### src/rtl/dmem_pkg.sv
// Shared definitions for the data memory arbiter.
//   state_t    : arbiter FSM states
//   req_id_t   : requester index (0 = core LSU, 1 = debug/DMA)
//   WORD_BYTES : bytes per data_mem word (addresses must be multiples of this)
package dmem_pkg;

  typedef enum logic [1:0] {
    IDLE   = 2'd0,
    ACCESS = 2'd1,
    RESP   = 2'd2
  } state_t;

  typedef logic req_id_t;

  localparam int WORD_BYTES = 8;
  localparam int NUM_REQ    = 2;

  // One-hot two-bit grant to requester index.
  function automatic req_id_t grant_to_id(input logic [1:0] grant);
    return req_id_t'(grant[1]);
  endfunction

endpackage

### src/rtl/rr_arb2.sv
// Two-way round-robin arbiter.
//   clk, rst  : clock, asynchronous active-high reset (priority back to requester 0)
//   i_enable  : grants are only issued while high
//   i_req     : request vector
//   o_grant   : one-hot grant (0 when disabled or nothing requested)
// Every non-zero grant is taken as accepted, and the other requester then
// becomes preferred.
module rr_arb2
  import dmem_pkg::*;
(
  input  logic       clk,
  input  logic       rst,
  input  logic       i_enable,
  input  logic [1:0] i_req,
  output logic [1:0] o_grant
);

  req_id_t r_prio;  // requester that wins a tie

  always_comb begin
    o_grant = 2'b00;
    if (i_enable) begin
      case (i_req)
        2'b01:   o_grant = 2'b01;
        2'b10:   o_grant = 2'b10;
        2'b11:   o_grant = r_prio ? 2'b10 : 2'b01;
        default: o_grant = 2'b00;
      endcase
    end
  end

  always_ff @(posedge clk or posedge rst) begin
    if (rst) begin
      r_prio <= 1'b0;
    end else if (|o_grant) begin
      // Granting 0 hands priority to 1 and vice versa.
      r_prio <= req_id_t'(o_grant[0]);
    end
  end

endmodule

### src/rtl/data_mem_arbiter.sv
// Two-requester arbiter in front of a single-port data_mem.
// A request is accepted in IDLE, the memory is enabled for one cycle in
// ACCESS, and the response pulses in RESP: accepted on edge N, the requester
// samples rsp_valid on edge N+2; one transaction every three cycles at most.
// Misaligned addresses (addr[2:0] != 0) never reach memory and return rsp_err.
// Optional feature macro: DMEM_ROM_PROTECT_EN -- writes below ROM_SIZE words
// are refused with rsp_err instead of being forwarded.
// Ports:
//   clk, rst                       : clock, asynchronous active-high reset
//   req_valid/req_ready [1:0]      : per-requester handshake
//   req_we, req_addr, req_wdata    : per-requester command
//   rsp_valid [1:0], rsp_err, rsp_rdata : response to the owning requester
//   mem_addr, mem_wr_data, mem_wr_enable, mem_rd_enable, mem_rd_data : data_mem
module data_mem_arbiter
  import dmem_pkg::*;
#(
  parameter int ADDR_W   = 32,
  parameter int DATA_W   = 64,
  parameter int ROM_SIZE = 16
) (
  input  logic                   clk,
  input  logic                   rst,
  input  logic [1:0]             req_valid,
  output logic [1:0]             req_ready,
  input  logic [1:0]             req_we,
  input  logic [1:0][ADDR_W-1:0] req_addr,
  input  logic [1:0][DATA_W-1:0] req_wdata,
  output logic [1:0]             rsp_valid,
  output logic                   rsp_err,
  output logic [DATA_W-1:0]      rsp_rdata,
  output logic [ADDR_W-1:0]      mem_addr,
  output logic [DATA_W-1:0]      mem_wr_data,
  output logic                   mem_wr_enable,
  output logic                   mem_rd_enable,
  input  logic [DATA_W-1:0]      mem_rd_data
);

  state_t              r_state;
  state_t              w_state_next;
  logic [1:0]          w_grant;
  logic                w_accept;
  req_id_t             w_sel;
  logic                w_misaligned;
  logic                w_rom_err;
  req_id_t             r_owner;
  logic                r_we;
  logic                r_err;
  logic [ADDR_W-1:0]   r_addr;
  logic [DATA_W-1:0]   r_wdata;

  rr_arb2 u_arb (
    .clk      (clk),
    .rst      (rst),
    .i_enable (r_state == IDLE),
    .i_req    (req_valid),
    .o_grant  (w_grant)
  );

  // The grant is only non-zero for a valid requester, so a grant is a transfer.
  assign w_accept     = |w_grant;
  assign w_sel        = grant_to_id(w_grant);
  assign w_misaligned = (req_addr[w_sel][2:0] != 3'b000);

`ifdef DMEM_ROM_PROTECT_EN
  localparam logic [ADDR_W-1:0] ROM_LIMIT = ADDR_W'(ROM_SIZE * WORD_BYTES);
  assign w_rom_err = req_we[w_sel] && (req_addr[w_sel] < ROM_LIMIT);
`else
  assign w_rom_err = 1'b0;
`endif

  // req_ready is combinational from the grant, so it is also masked by rst
  // to drop immediately when reset is applied.
  for (genvar gi = 0; gi < NUM_REQ; gi++) begin : g_req
    assign req_ready[gi] = ~rst & w_grant[gi];
    assign rsp_valid[gi] = (r_state == RESP) && (r_owner == req_id_t'(gi));
  end

  always_ff @(posedge clk or posedge rst) begin
    if (rst) begin
      r_state <= IDLE;
    end else begin
      r_state <= w_state_next;
    end
  end

  always_ff @(posedge clk or posedge rst) begin
    if (rst) begin
      r_owner <= 1'b0;
      r_we    <= 1'b0;
      r_err   <= 1'b0;
      r_addr  <= '0;
      r_wdata <= '0;
    end else if (w_accept) begin
      r_owner <= w_sel;
      r_we    <= req_we[w_sel];
      r_err   <= w_misaligned | w_rom_err;
      r_addr  <= req_addr[w_sel];
      r_wdata <= req_wdata[w_sel];
    end
  end

  always_comb begin
    w_state_next  = r_state;
    mem_addr      = '0;
    mem_wr_data   = '0;
    mem_wr_enable = 1'b0;
    mem_rd_enable = 1'b0;
    rsp_err       = 1'b0;
    rsp_rdata     = '0;
    case (r_state)
      IDLE: begin
        if (w_accept) w_state_next = ACCESS;
      end
      ACCESS: begin
        mem_addr    = r_addr;
        mem_wr_data = r_wdata;
        if (!r_err) begin
          mem_wr_enable = r_we;
          mem_rd_enable = ~r_we;
        end
        w_state_next = RESP;
      end
      RESP: begin
        // data_mem presents read data the cycle after the enable.
        rsp_err = r_err;
        if (!r_we && !r_err) rsp_rdata = mem_rd_data;
        w_state_next = IDLE;
      end
      default: w_state_next = IDLE;
    endcase
  end

endmodule

### config.mk
export PLATFORM = asap7
export DESIGN_NAME = data_mem_arbiter
export DESIGN_NICKNAME = d
export VERILOG_FILES = /design/src/rtl/dmem_pkg.sv /design/src/rtl/rr_arb2.sv /design/src/rtl/data_mem_arbiter.sv
export SDC_FILE = /design/constraint.sdc
export NUM_CORES = 1
export LEC_CHECK = 0
export ABC_AREA = 0
export BUFFER_PORTS_ARGS = -buffer_cell BUFx2_ASAP7_75t_R
export CORE_MARGIN = 1.5
export CORE_UTILIZATION = 49
export CORNER = BC
export CTS_CLUSTER_DIAMETER = 30
export DETAILED_ROUTE_END_ITERATION = 8
export GPL_TIMING_DRIVEN = 1
export PLACE_DENSITY = 0.88
export SKIP_LAST_GASP = 1
export SLEW_MARGIN = 20
export SYNTH_ARGS = -nofsm -noshare
export SYNTH_HDL_FRONTEND = slang
export SYNTH_SLANG_ARGS = --single-unit
### constraint.sdc
# times in ps, capacitances in fF
create_clock -name clk -period 360 [get_ports clk]
set_input_delay 18 -clock clk [delete_from_list [all_inputs] [get_ports clk]]
set_output_delay 18 -clock clk [all_outputs]
set_load 5 [all_outputs]
==> Implementation_results.wiki, run 1 <==
{| class="wikitable"
! Metric !! Value
|-
| Worst path cell trace || INVx2 > NAND2x2 > BUFx3 > NOR2x1 > BUFx2
|-
| Syn Inst Count || ~770
|-
| M4 layer wire length in the routed design || 634 µm
|-
| Dominant cell type by area after synthesis || DFFASRHQNx1
|-
| Leading post-synthesis cells by instance count || DFFASRHQNx1 (102), INVx1 (101), NOR2x1 (101)
|-
| Overall global routing resource usage || between 10% and 20%
|-
| Portion of total power attributed to combinational logic || about two thirds
|-
| Port bufs || ~430
|-
| Number of vias per cell after detailed routing || between 6 and 7
|-
| Clock network fraction of total power || 6.1%
|-
| M2 layer wirelength in the final routing || about 1200 µm
|-
| Clock sink count || 102
|-
| Kind of cell adding the most delay to the critical path || buffers and inverters
|-
| Internal power || a little over 2 mW
|-
| Setup Crit Path Kind || reg -> out
|-
| Fmax || 3330 MHz
|-
| Setup repair after global routing missed its margin || no
|-
| Count of standard-cell rows || 55
|-
| Setup TNS || 0 ps
|-
| Reg power frac || 26.1%
|-
| LEAKAGE || roughly 86 nW
|-
| Detailed Routing Iterations Pass 1 || 4
|-
| Final non-filler cell area || 176 µm²
|-
| M3 layer wire length in the routed design || 2140 µm
|-
| Cell types occupying the most area after synthesis || DFFASRHQNx1 (34%), OA31x2 (19%), AOI22x1 (12%)
|-
| Power density normalized to cell area || between 20000 and 25000 nW/µm²
|-
| Synth async-reset ratio || 100%
|-
| Worst Skew || 3.49 ps
|-
| Antenna cells || 0
|-
| Post-synthesis instance area || 113 µm²
|-
| Initial cell density of the core || roughly 50%
|-
| Most frequent cell after synthesis || DFFASRHQNx1
|-
| Synth-to-Final Area Change || 55.2%
|-
| Slowest cell on the critical path || DFFASRHQNx1
|-
| Grt ovf || 0
|-
| Root buffer cell || BUFx4
|-
| Die outline area || 332 µm²
|-
| Slew HR || 34.9%
|-
| Die width || between 15 and 20 µm
|-
| Die outline height || approximately 18 µm
|-
| Number of top-level pins || approximately 430
|-
| TritonCTS Buffers || 9
|-
| Worst Max-Slew Pin Slew || 208 ps
|-
| Total Power Consumption || between 3 and 4 mW
|-
| Final setup violation count || 0
|-
| DRT Wirelength || around 4300 µm
|-
| Sw Pwr || approximately 1.8 mW
|-
| Crit path max fanout || 31
|-
| Gpl congestion || slightly below 0.6
|-
| Area after detailed placement || ~150 µm²
|-
| Clock transition time at the flip-flop clock pins of the worst setup and hold paths || around 22 ps
|-
| Buf+Inv Stages, Crit Path || 3
|-
| Clock tree buffer depth || 2
|-
| Post-Place Cells || about 1400
|-
| Worst endpoint required time || between 300 and 400 ps
|-
| Final worst setup slack || just under 60 ps
|-
| Critical path's largest stage delay || a little under 70 ps
|-
| Net count reported at finish || 1865
|-
| Unique cell type count in the Yosys netlist || 27
|-
| Post-Route Utilization || between 70% and 80%
|-
| YS warnings || 1
|-
| Detailed-placement wirelength estimate || ~2700 µm
|-
| Drc violations || 0
|-
| Maximum number of pins on one net before global-route repair || 88
|-
| CTS tree || built
|-
| Top FF cell, synth || DFFASRHQNx1
|-
| Type of the worst min-delay path || in -> reg
|-
| Final critical-path required period || ~300 ps
|-
| Arrival time reported for the critical path endpoint || 283 ps
|-
| Number of violations of the max-capacitance limit || 0
|-
| Final-report max-slew violation count || 0
|-
| Worst setup slack before clock tree synthesis || approximately 110 ps
|-
| Average wire per cell in the routed design || roughly 2.5 µm
|-
| Critical Path End Type || output port
|-
| Synthesis-stage register bit count || between 100 and 150
|-
| Max VDD drop || roughly 9.7 mV
|-
| Worst skew pair latency || between 40 and 50 ps
|-
| Worst Hold Margin || 4.54 ps
|-
| Final cell count without fillers || roughly 1700
|-
| Proportion of total power due to net switching || around 47%
|-
| H-tree depth || 3
|-
| Number of fillers in the final layout || roughly 850
|-
| Count of routing violations after the opening detailed-route iteration || 260
|-
| Critical path launch point type || flip-flop
|-
| Hold violation total from the final report || 0
|-
| Wire length of the first global-routing pass || 5880 µm
|-
| Area of the core region || approximately 230 µm²
|-
| Post-synthesis sequential area ratio || 34.1%
|-
| Top-area cell type share of the netlist area || around 34%
|-
| Mean cell area of the mapped netlist || between 0.1 and 0.15 µm²
|-
| Post-DRT Antenna Nets || 0
|-
| Final critical-path share of the clock period || a little over four fifths
|-
| Detailed-route via count || between 10000 and 15000
|-
| Vias in the first global route || between 10000 and 15000
|-
| Status || finished, final reports clean
|-
| Share of layout cells above drive strength 1 || around 62%
|}
final cells by class:
type / count / area [µm²] / share of cell area, %
multi-input cells: 477 / 63.5 / 36.1
repair buffers: 808 / 60.0 / 34.1
flip-flops and latches: 102 / 38.7 / 22.0
inverters: 103 / 4.56 / 2.59
tie cells: 102 / 4.46 / 2.54
well taps: 110 / 3.21 / 1.82
clock buffers: 12 / 1.30 / 0.737
clock inverters: 3 / 0.233 / 0.133
sequential cells by signal, indices dropped and copies added (netlist names):
signal	flops
r_wdata	64
r_addr	32
r_owner	1
r_state	2
r_err	1
u_arb.r_prio	1
r_we	1
cell usage in the layout, fill, tap and decap left out, drive strengths merged:
cell	count
AND2	65
AND3	7
AND4	1
AO21	2
AO31	1
AOI22	96
BUF	820
DFFASRHQN	102
INV	106
NAND2	3
NAND3	1
NOR2	101
OA21	1
OA211	1
OA31	97
OAI21	96
OAI22	1
OR2	1
OR3	2
OR5	1
TIEHI	102
kinds of logic after synthesis:
kind of cell	Yosys count	synth area share, %
AOI/OAI and AO/OA	295	41.6
buffers and inverters	185	10.1
and+or+nand+nor	182	14.1
DFF	102	34.1
other	1	0.0386
repair_timing:
item / in CTS / in global routing
hold endpoints to repair: 98 / 29
setup buffers: 0 / 0
gates resized for setup: 0 / 0
hold buffers: 274 / 75
setup endpoints to repair: 0 / 0
worst min-delay path: cells and delay by family:
kind	cells	cell delay, ps
buf+inv	2	23
compound gates	2	26
routing by layer:
| layer | vias to the layer above | GRT usage (%) | part of all wire [%] |
|---|---|---|---|
| M7 | - | 0 | 0 |
| M6 | 0 | 0 | 0 |
| M5 | 0 | 6.67 | 8.0 |
| M4 | 262 | 6.48 | 15 |
| M3 | 1170 | 29.5 | 50 |
| M2 | 6122 | 26.4 | 28 |
| M1 | 4190 | - | - |
power groups by stage:
| stage | registers [mW] | logic, mW | clock network (mW) |
|---|---|---|---|
| 2_1_floorplan | 0.982 | 1.78 | 0 |
| 6_report | 1.01 | 2.63 | 0.238 |
| 3_3_place_gp | 1.01 | 2.15 | 0 |
| 5_1_grt | 1.02 | 2.70 | 0.248 |
| 4_1_cts | 0.999 | 2.47 | 0.238 |
| 3_5_place_dp | 1.01 | 2.17 | 0 |
path summary, 6_finish.rpt:
check                      startpoint               to  slack (ps)  cells after the start
max                        r_state[0]  mem_wr_data[20]          59                      5
min                         req_we[0]             r_we           5                      4
max reg2reg                r_state[1]      r_wdata[35]          62                      7
min reg2reg                   r_owner          r_owner          45                      1
max in group asynchronous         rst     u_arb.r_prio         210                      4
min in group asynchronous         rst            r_err           9                      3
Note: power is estimated with default switching activity, not from simulation.
==> run 2: changes to the inputs <==
--- a/config.mk
+++ b/config.mk
@@ -5,15 +5,15 @@
 export SDC_FILE = /design/constraint.sdc
 export NUM_CORES = 1
 export LEC_CHECK = 0
-export ABC_AREA = 0
+export ABC_AREA = 1
 export BUFFER_PORTS_ARGS = -buffer_cell BUFx2_ASAP7_75t_R
 export CORE_MARGIN = 1.5
-export CORE_UTILIZATION = 49
+export CORE_UTILIZATION = 47
 export CORNER = BC
 export CTS_CLUSTER_DIAMETER = 30
 export DETAILED_ROUTE_END_ITERATION = 8
 export GPL_TIMING_DRIVEN = 1
-export PLACE_DENSITY = 0.88
+export PLACE_DENSITY = 0.87
 export SKIP_LAST_GASP = 1
 export SLEW_MARGIN = 20
 export SYNTH_ARGS = -nofsm -noshare
==> constraint.sdc (replaced) <==
# times in ps, capacitances in fF
create_clock -name clk -period 300 [get_ports clk]
set_input_delay 15 -clock clk [delete_from_list [all_inputs] [get_ports clk]]
set_output_delay 15 -clock clk [all_outputs]
set_load 5 [all_outputs]
==> run 2 against run 1 <==
Effect of this change: the run now ends with setup timing unresolved; sequential power grew 15%; via count up 5.0%; core utilization grew 3.3 points; global-route usage up 0.23 points; design area fell by 3.1%; cell count is 5.3% higher; first-iteration DRC count increased by 16%; critical path depth stayed put; clock power rose by 39%; clock skew fell by 0.22 ps; largest cell class is now non-clock buffers.
==> Implementation_results.wiki, run 2 <==
{| class="wikitable"
! Metric !! Value
|-
| Crit path top cell by count || BUFx6f
|-
| Slowest cell on the critical path || DFFASRHQNx1
|-
| Final critical-path required period || 311 ps
|-
| TritonCTS Buffers || 9 (unchanged)
|-
| Launch point of the worst path || r_state[1]
|-
| Top FF cell, synth || DFFASRHQNx1
|-
| Register-to-register setup slack || 3 ps (-59 ps)
|-
| Leading cell type in the layout, fill and taps excluded || BUFx2
|-
| Portion of total power attributed to combinational logic || 68.1% (+0.4 points)
|-
| Count of buffers added by post-CTS timing repair for setup || 0 (unchanged)
|-
| Violations in the final reports || setup timing
|-
| Reg power frac || 24.8% (-1.3 points)
|-
| Slew HR || 48.2% (+13 points)
|-
| Leading post-synthesis cells by instance count || AND3x1 (165), INVx1 (106), DFFASRHQNx1 (102)
|-
| Die outline area || 312 µm² (-5.9%)
|-
| Worst setup slack before clock tree synthesis || 67.3 ps (-43.4 ps)
|-
| Synth async-reset ratio || 100% (unchanged)
|-
| Grt ovf || 0 (unchanged)
|-
| Cell types occupying the most area after synthesis || DFFASRHQNx1 (38%), AND3x1 (14%), AOI22x1 (14%)
|-
| Worst Skew || 3.27 ps (-0.217 ps)
|-
| Vias in the first global route || 10300 (-2.7%)
|-
| Sw Pwr || 2.24 mW (+22%)
|-
| Port bufs || 428 (unchanged)
|-
| Clock sink count || 102 (unchanged)
|-
| Die outline height || 17.7 µm (-3.0%)
|-
| Kind of cell adding the most delay to the critical path || buffers and inverters
|-
| Number of fillers in the final layout || 803 (-5.6%)
|-
| Post-DRT Antenna Nets || 0 (unchanged)
|-
| DRT Wirelength || 4590 µm (+6.4%)
|-
| LEAKAGE || 89.4 nW (+3.8%)
|-
| Drc violations || 0 (unchanged)
|-
| Area after detailed placement || 136 µm² (-8.9%)
|-
| Number of vias per cell after detailed routing || 6.82 (-0.24%)
|-
| Arrival time reported for the critical path endpoint || 296 ps (+13 ps)
|-
| Critical register-to-register path startpoint || r_state[0]
|-
| Final setup violation count || 62 (+62)
|-
| Clock network fraction of total power || 7.1% (+1.0 points)
|-
| Number of violations of the max-capacitance limit || 0 (unchanged)
|-
| Detailed-route via count || 12300 (+5.0%)
|-
| Max VDD drop || 10.8 mV (+12%)
|-
| Unique cell type count in the Yosys netlist || 21 (-22%)
|-
| Antenna cells || 0 (unchanged)
|-
| Power density normalized to cell area || 27500 nW/µm² (+25%)
|-
| Syn Inst Count || 768 (+0.39%)
|-
| Number of top-level pins || 429 (unchanged)
|-
| Setup Crit Path Kind || reg -> out
|-
| Length in cells of the worst reg-to-reg path || 7 (unchanged)
|-
| Detailed-placement wirelength estimate || 2580 µm (-5.1%)
|-
| Registers with the most flip-flops || r_wdata (64), r_addr (32), r_state (2)
|-
| Worst Max-Slew Pin Slew || 166 ps (-42.4 ps)
|-
| End of the worst register-to-register path || r_wdata[2]
|-
| Hold violation total from the final report || 0 (unchanged)
|-
| Crit path max fanout || 77 (+150%)
|-
| Proportion of total power due to net switching || 47.7% (+0.41 points)
|-
| Area of the core region || 209 µm² (-7.1%)
|-
| Top-area cell type share of the netlist area || 38.3% (+4.2 points)
|-
| YS warnings || 1 (unchanged)
|-
| Dominant cell type by area after synthesis || DFFASRHQNx1
|-
| Clock tree buffer depth || 2 (unchanged)
|-
| Share of layout cells above drive strength 1 || 54.3% (-7.6 points)
|-
| Wire length of the first global-routing pass || 5600 µm (-4.8%)
|-
| Post-synthesis sequential area ratio || 38.3% (+4.2 points)
|-
| Root buffer cell || BUFx4
|-
| Synthesis-stage register bit count || 102 (unchanged)
|-
| Status || complete, but fails checks
|-
| Worst endpoint required time || 285 ps (-57 ps)
|-
| Type of the worst min-delay path || in -> async
|-
| Largest register FFs || 64 (unchanged)
|-
| Clock transition time at the flip-flop clock pins of the worst setup and hold paths || 25 ps (+3 ps)
|-
| Initial cell density of the core || 48.3% (-2.1 points)
|-
| Overall global routing resource usage || 14.3% (+0.23 points)
|-
| H-tree depth || 3 (unchanged)
|-
| Maximum number of pins on one net before global-route repair || 97 (+10%)
|-
| Worst skew pair latency || 49 ps (about the same)
|-
| Buf+Inv Stages, Crit Path || 3 (unchanged)
|-
| Critical path's largest stage delay || 63 ps (-5 ps)
|-
| Final critical-path share of the clock period || 104%
|-
| Gpl congestion || 0.563 (-2.8%)
|-
| Count of standard-cell rows || 53 (-3.6%)
|-
| Critical Path End Type || output port
|-
| Mean cell area of the mapped netlist || 0.132 µm² (-11%)
|-
| Post-synthesis instance area || 101 µm² (-11%)
|-
| Most frequent cell after synthesis || AND3x1
|-
| Final-report max-slew violation count || 0 (unchanged)
|-
| Final non-filler cell area || 170 µm² (-3.1%)
|-
| Die width || 17.7 µm (-3.0%)
|-
| Final worst setup slack || -11.0 ps (-70.3 ps)
|-
| Fmax || about 3200 MHz
|-
| Worst Hold Margin || 0.654 ps (-3.88 ps)
|-
| Internal power || 2.46 mW (+20%)
|-
| Worst path cell trace || BUFx6f > NOR2x1 > BUFx6f > AND3x1 > BUFx2
|-
| Count of routing violations after the opening detailed-route iteration || 301 (+16%)
|-
| Highest-count cells in the layout ignoring fill and taps || BUFx2 (879), AND3x1 (165), INVx1 (104), DFFASRHQNx1 (102), TIEHIx1 (102)
|-
| Net count reported at finish || 1960 (+5.1%)
|-
| Synth-to-Final Area Change || 68.6%
|-
| Post-Route Utilization || 81.4% (+3.3 points)
|-
| Detailed Routing Iterations Pass 1 || 4 (unchanged)
|-
| Critical path launch point type || flip-flop
|-
| Average wire per cell in the routed design || 2.54 µm (+1.1%)
|-
| Largest Register || r_wdata
|-
| CTS tree || built
|}
run 2: cell types whose count changed after synthesis, sizes merged, moves of 94 or more:
cell   before  now
AND3        7  165
AOI21       0   98
NAND2       3  100
NOR2      101    5
OA31       97    0
OAI21      96    2
run 2: kinds of logic (layout without fill, tap and decap cells):
logic type | Yosys count | after routing | share of synthesized area (%)
compound gates | 200 | 200 | 25.6
other cells | 1 | 102 | 0.0433
buf+inv | 186 | 1019 | 11.5
simple gates | 279 | 279 | 24.6
flops | 102 | 102 | 38.3
run 2: what timing repair did:
item,4_1_cts,5_1_grt
endpoints found under the hold margin,137,121
endpoints found under the setup margin,0,0
gates resized for setup,0,0
hold buffers,272,179
run 2: area by class of cell:
cell class	instances	area, µm²	area share, %
clock inverters	3	0.277	0.163
flip-flops and latches	102	38.7	22.7
inverters	109	4.86	2.85
clock buffers	12	1.62	0.949
repair buffers	895	66.7	39.1
multi-input cells	479	50.8	29.8
tie cells	102	4.46	2.62
well taps	106	3.09	1.81
run 2: metrics by stage:
stage / power [mW] / instances / TNS, ps
2_1_floorplan: 3.18 / 869 / 0
3_3_place_gp: 3.60 / 1342 / 0
3_5_place_dp: 3.63 / 1342 / 0
4_1_cts: 4.39 / 1629 / 0
5_1_grt: 4.79 / 1808 / -531
6_report: 4.69 / 1808 / -394
run 2: routing by layer:
layer	track usage (%)	routed length, µm	up-vias
M7	0	0	-
M6	0	0	0
M5	7.29	382	4
M4	6.04	668	308
M3	31.0	2380	1370
M2	25.6	1160	6317
M1	-	-	4338
run 2: worst max path at each step:
stage,end,slack (ps),cells after the start
floorplan,req_ready[1],109,2
global placement,r_wdata[22],71,5
detailed placement,r_wdata[31],67,5
CTS,rsp_rdata[61],18,5
global route,rsp_rdata[57],-12,5
finish,rsp_rdata[13],-11,5
run 2: worst register-to-register path: stages, from the launching register on:
cell and delay [ps]:
DFFASRHQNx1 69, NAND2x1 29, AO21x2 37, BUFx24 33, AOI21x1 70, BUFx2 20
AOI22x1 10, BUFx2 18
run 2: power groups by stage:
stage	Sequential [mW]	Clock (mW)	Combinational [mW]
3_5_place_dp	1.16	0	2.48
2_1_floorplan	1.12	0	2.06
6_report	1.16	0.332	3.20
5_1_grt	1.17	0.342	3.28
4_1_cts	1.14	0.328	2.92
3_3_place_gp	1.15	0	2.45
==> run 3: changes to the inputs <==
--- a/config.mk
+++ b/config.mk
@@ -13,9 +13,11 @@
 export CTS_CLUSTER_DIAMETER = 30
 export DETAILED_ROUTE_END_ITERATION = 8
 export GPL_TIMING_DRIVEN = 1
-export PLACE_DENSITY = 0.87
+export PLACE_DENSITY = 0.88
 export SKIP_LAST_GASP = 1
 export SLEW_MARGIN = 20
 export SYNTH_ARGS = -nofsm -noshare
 export SYNTH_HDL_FRONTEND = slang
+export SYNTH_HIERARCHICAL = 1
+export SYNTH_MINIMUM_KEEP_SIZE = 0
 export SYNTH_SLANG_ARGS = --single-unit
==> run 3 against run 2 <==
Effect of this change: critical endpoint is now rsp_rdata[14]; power shrank 16%; largest power group unchanged; worst setup slack gained 10 ps; the run ends with hold timing, setup timing unresolved; critical path type unchanged; non-clock buffer count grew 67; largest cell class unchanged.
==> Implementation_results.wiki, run 3 <==
{| class="wikitable"
! Metric !! Value
|-
| Status || complete, but fails checks
|-
| Violations in the final reports || hold timing, setup timing
|-
| Area of the core region || 201 µm² (-4.1%)
|-
| Fmax || 3330 MHz (+3.4%)
|-
| Crit path max fanout || 53 (-31%)
|-
| Maximum number of pins on one net before global-route repair || 57 (-41%)
|-
| TritonCTS Buffers || 9 (unchanged)
|-
| Final setup violation count || 4 (-94%)
|-
| Arrival time reported for the critical path endpoint || 286 ps (-10 ps)
|-
| YS warnings || 33 (+32)
|-
| Setup Crit Path Kind || reg -> out
|-
| Port bufs || 428 (unchanged)
|-
| Leading post-synthesis cells by instance count || INVx1 (202), AND3x1 (164), DFFASRHQNx1 (102)
|-
| Count of routing violations after the opening detailed-route iteration || 246 (-18%)
|-
| Worst endpoint required time || 285 ps (about the same)
|-
| Top Layer Used || M7
|-
| Worst Max-Slew Pin Slew || 189 ps (+23.2 ps)
|-
| Final worst setup slack || -0.698 ps (+10.3 ps)
|-
| Post-DRT Antenna Nets || 0 (unchanged)
|-
| Initial cell density of the core || 48.3% (about the same)
|-
| Worst Skew || 5.74 ps (+2.47 ps)
|-
| Length in cells of the worst reg-to-reg path || 9 (+2)
|-
| Hold violation total from the final report || 1 (+1)
|-
| Leading cell type in the layout, fill and taps excluded || BUFx2
|-
| Cell types occupying the most area after synthesis || DFFASRHQNx1 (40%), AND3x1 (15%), AOI22x1 (12%)
|-
| Synth async-reset ratio || 100% (unchanged)
|-
| Syn Inst Count || 784 (+2.1%)
|-
| Top FF cell, synth || DFFASRHQNx1
|-
| Clock tree buffer depth || 2 (unchanged)
|-
| LEAKAGE || 89.1 nW (-0.27%)
|-
| M4 layer wire length in the routed design || 864 µm (+29%)
|-
| Die width || 17.4 µm (-1.7%)
|-
| H-tree depth || 3 (unchanged)
|-
| Number of vias per cell after detailed routing || 6.83 (+0.13%)
|-
| Drc violations || 0 (unchanged)
|-
| Dominant cell type by area after synthesis || DFFASRHQNx1
|-
| Top-area cell type share of the netlist area || 39.8% (+1.6 points)
|-
| Largest Register || r_wdata
|-
| Die outline height || 17.4 µm (-1.7%)
|-
| Highest-count cells in the layout ignoring fill and taps || BUFx2 (949), INVx1 (201), AND3x1 (164), DFFASRHQNx1 (102), TIEHIx1 (102)
|-
| Mean cell area of the mapped netlist || 0.124 µm² (-5.9%)
|-
| Total Power Consumption || 3.96 mW (-16%)
|-
| Clock sink count || 102 (unchanged)
|-
| Unique cell type count in the Yosys netlist || 19 (-9.5%)
|-
| Number of violations of the max-capacitance limit || 0 (unchanged)
|-
| Final critical-path required period || 301 ps (-10.3 ps)
|-
| Vias in the first global route || 10500 (+1.2%)
|-
| Grt ovf || 0 (unchanged)
|-
| Net count reported at finish || 2055 (+4.8%)
|-
| Overall global routing resource usage || 15.6% (+1.3 points)
|-
| Synth-to-Final Area Change || 76.5%
|-
| Antenna cells || 0 (unchanged)
|-
| Wire length of the first global-routing pass || 5860 µm (+4.8%)
|-
| Post-synthesis instance area || 97.1 µm² (-4.0%)
|-
| Critical path launch point type || flip-flop
|-
| Number of top-level pins || 429 (unchanged)
|-
| Largest register FFs || 64 (unchanged)
|-
| Registers with the most flip-flops || r_wdata (64), r_addr (32), r_state (2)
|-
| Type of the worst min-delay path || in -> reg
|-
| Final critical-path share of the clock period || 100% (-3.4 points)
|-
| Root buffer cell || BUFx4
|-
| Worst hold path stage count || 5
|-
| Max VDD drop || 9.69 mV (-11%)
|-
| Detailed Routing Iterations Pass 1 || 5 (+1)
|-
| Worst skew pair latency || 52 ps (+3 ps)
|-
| DRT Wirelength || 4930 µm (+7.3%)
|-
| Count of standard-cell rows || 52 (-1.9%)
|-
| CTS tree || built
|-
| Worst Hold Margin || -0.255 ps (-0.909 ps)
|-
| Final-report max-slew violation count || 0 (unchanged)
|-
| Average wire per cell in the routed design || 2.59 µm (+2.0%)
|-
| Count of buffers added by post-CTS timing repair for setup || 0 (unchanged)
|-
| Power density normalized to cell area || 23100 nW/µm² (-16%)
|-
| Share of layout cells above drive strength 1 || 55.9% (+1.5 points)
|-
| Critical Path End Type || output port
|-
| Post-synthesis sequential area ratio || 39.8% (+1.6 points)
|-
| Detailed-route via count || 13000 (+5.3%)
|-
| Gpl congestion || 0.581 (+3.3%)
|-
| Clock transition time at the flip-flop clock pins of the worst setup and hold paths || 26 ps (about the same)
|-
| Slew HR || 40.9% (-7.2 points)
|-
| M2 layer wirelength in the final routing || 1170 µm (+0.86%)
|-
| Post-Place Cells || 1368 (+1.9%)
|-
| M3 layer wire length in the routed design || 2450 µm (+3.1%)
|-
| Most frequent cell after synthesis || INVx1
|-
| Synthesis-stage register bit count || 102 (unchanged)
|-
| Detailed-placement wirelength estimate || 2670 µm (+3.4%)
|-
| Die outline area || 302 µm² (-3.3%)
|-
| Final cell count without fillers || 1902 (+5.2%)
|}
run 3: changes by cell type in the layout (fill, tap and decap cells not counted), moves of 3 or more:
cell	previous run	this run
INVx1	104	201
BUFx2	879	949
OAI21x1	2	83
NAND2x1	99	33
AOI22x1	94	81
BUFx12	3	0
AO21x1	5	16
AOI21x1	98	5
AND2x2	6	20
run 3: metrics by stage:
step	TNS [ps]	util (%)	setup slack, ps	area [µm²]
global route	-124	85.3	-4.40	171
global placement	0	65.6	48.3	132
floorplan	0	-	75.9	101
CTS	0	76.6	7.38	154
detailed placement	0	65.6	42.2	132
finish	-1.84	85.3	-0.698	171
run 3: worst paths after layout:
check / from / end / slack (ps)
worst max-delay path: r_state[1] / rsp_rdata[14] / -0.7
worst min-delay path: req_wdata[99] / r_wdata[35] / -0.3
worst max register to register: r_state[0] / r_wdata[45] / 12
worst min register to register: r_addr[2] / r_addr[2] / 41
max in group asynchronous: rst / r_wdata[30] / 212
min in group asynchronous: rst / u_arb/r_prio / 4
run 3: area by class of cell:
cell class	count	area (µm²)
clock buffers	14	1.49
tie cells	102	4.46
well taps	104	3.03
inverters	205	9.04
fillers	627	29.6
multi-input cells	411	43.5
flip-flops and latches	102	38.7
clock inverters	2	0.175
repair buffers	962	70.9
run 3: metal layers:
metal  GRT usage (%)  vias to the layer above
M6                 0                        6
M4              9.40                      368
M1                 -                     4431
M3              32.2                     1708
M2              26.6                     6476
M7                 0                        -
M5              8.63                        6
run 3: repair_timing:
action	CTS	global route
endpoints found under the hold margin	133	99
setup endpoints to repair	1	17
hold buffers	279	239
resized for setup	2	2
run 3: where the power goes:
part	total [mW]	switching (mW)	leakage, nW	internal (mW)
Clock	0.306	0.186	1.25	0.119
Sequential	0.984	0.107	11.7	0.877
Combinational	2.67	1.61	76.2	1.05
run 3: logic make-up after synthesis:
group,after synthesis,share of synthesized area [%]
buf+inv,269,15.3
compound gates,185,24.2
flops,102,39.8
simple gates,226,20.6
other cells,2,0.0901
run 3: critical path, stage by stage, from the launching register on:
cell         delay, ps
DFFASRHQNx1         49
BUFx4               45
NOR2x2              38
BUFx6f              36
AND3x1              19
BUFx2               20
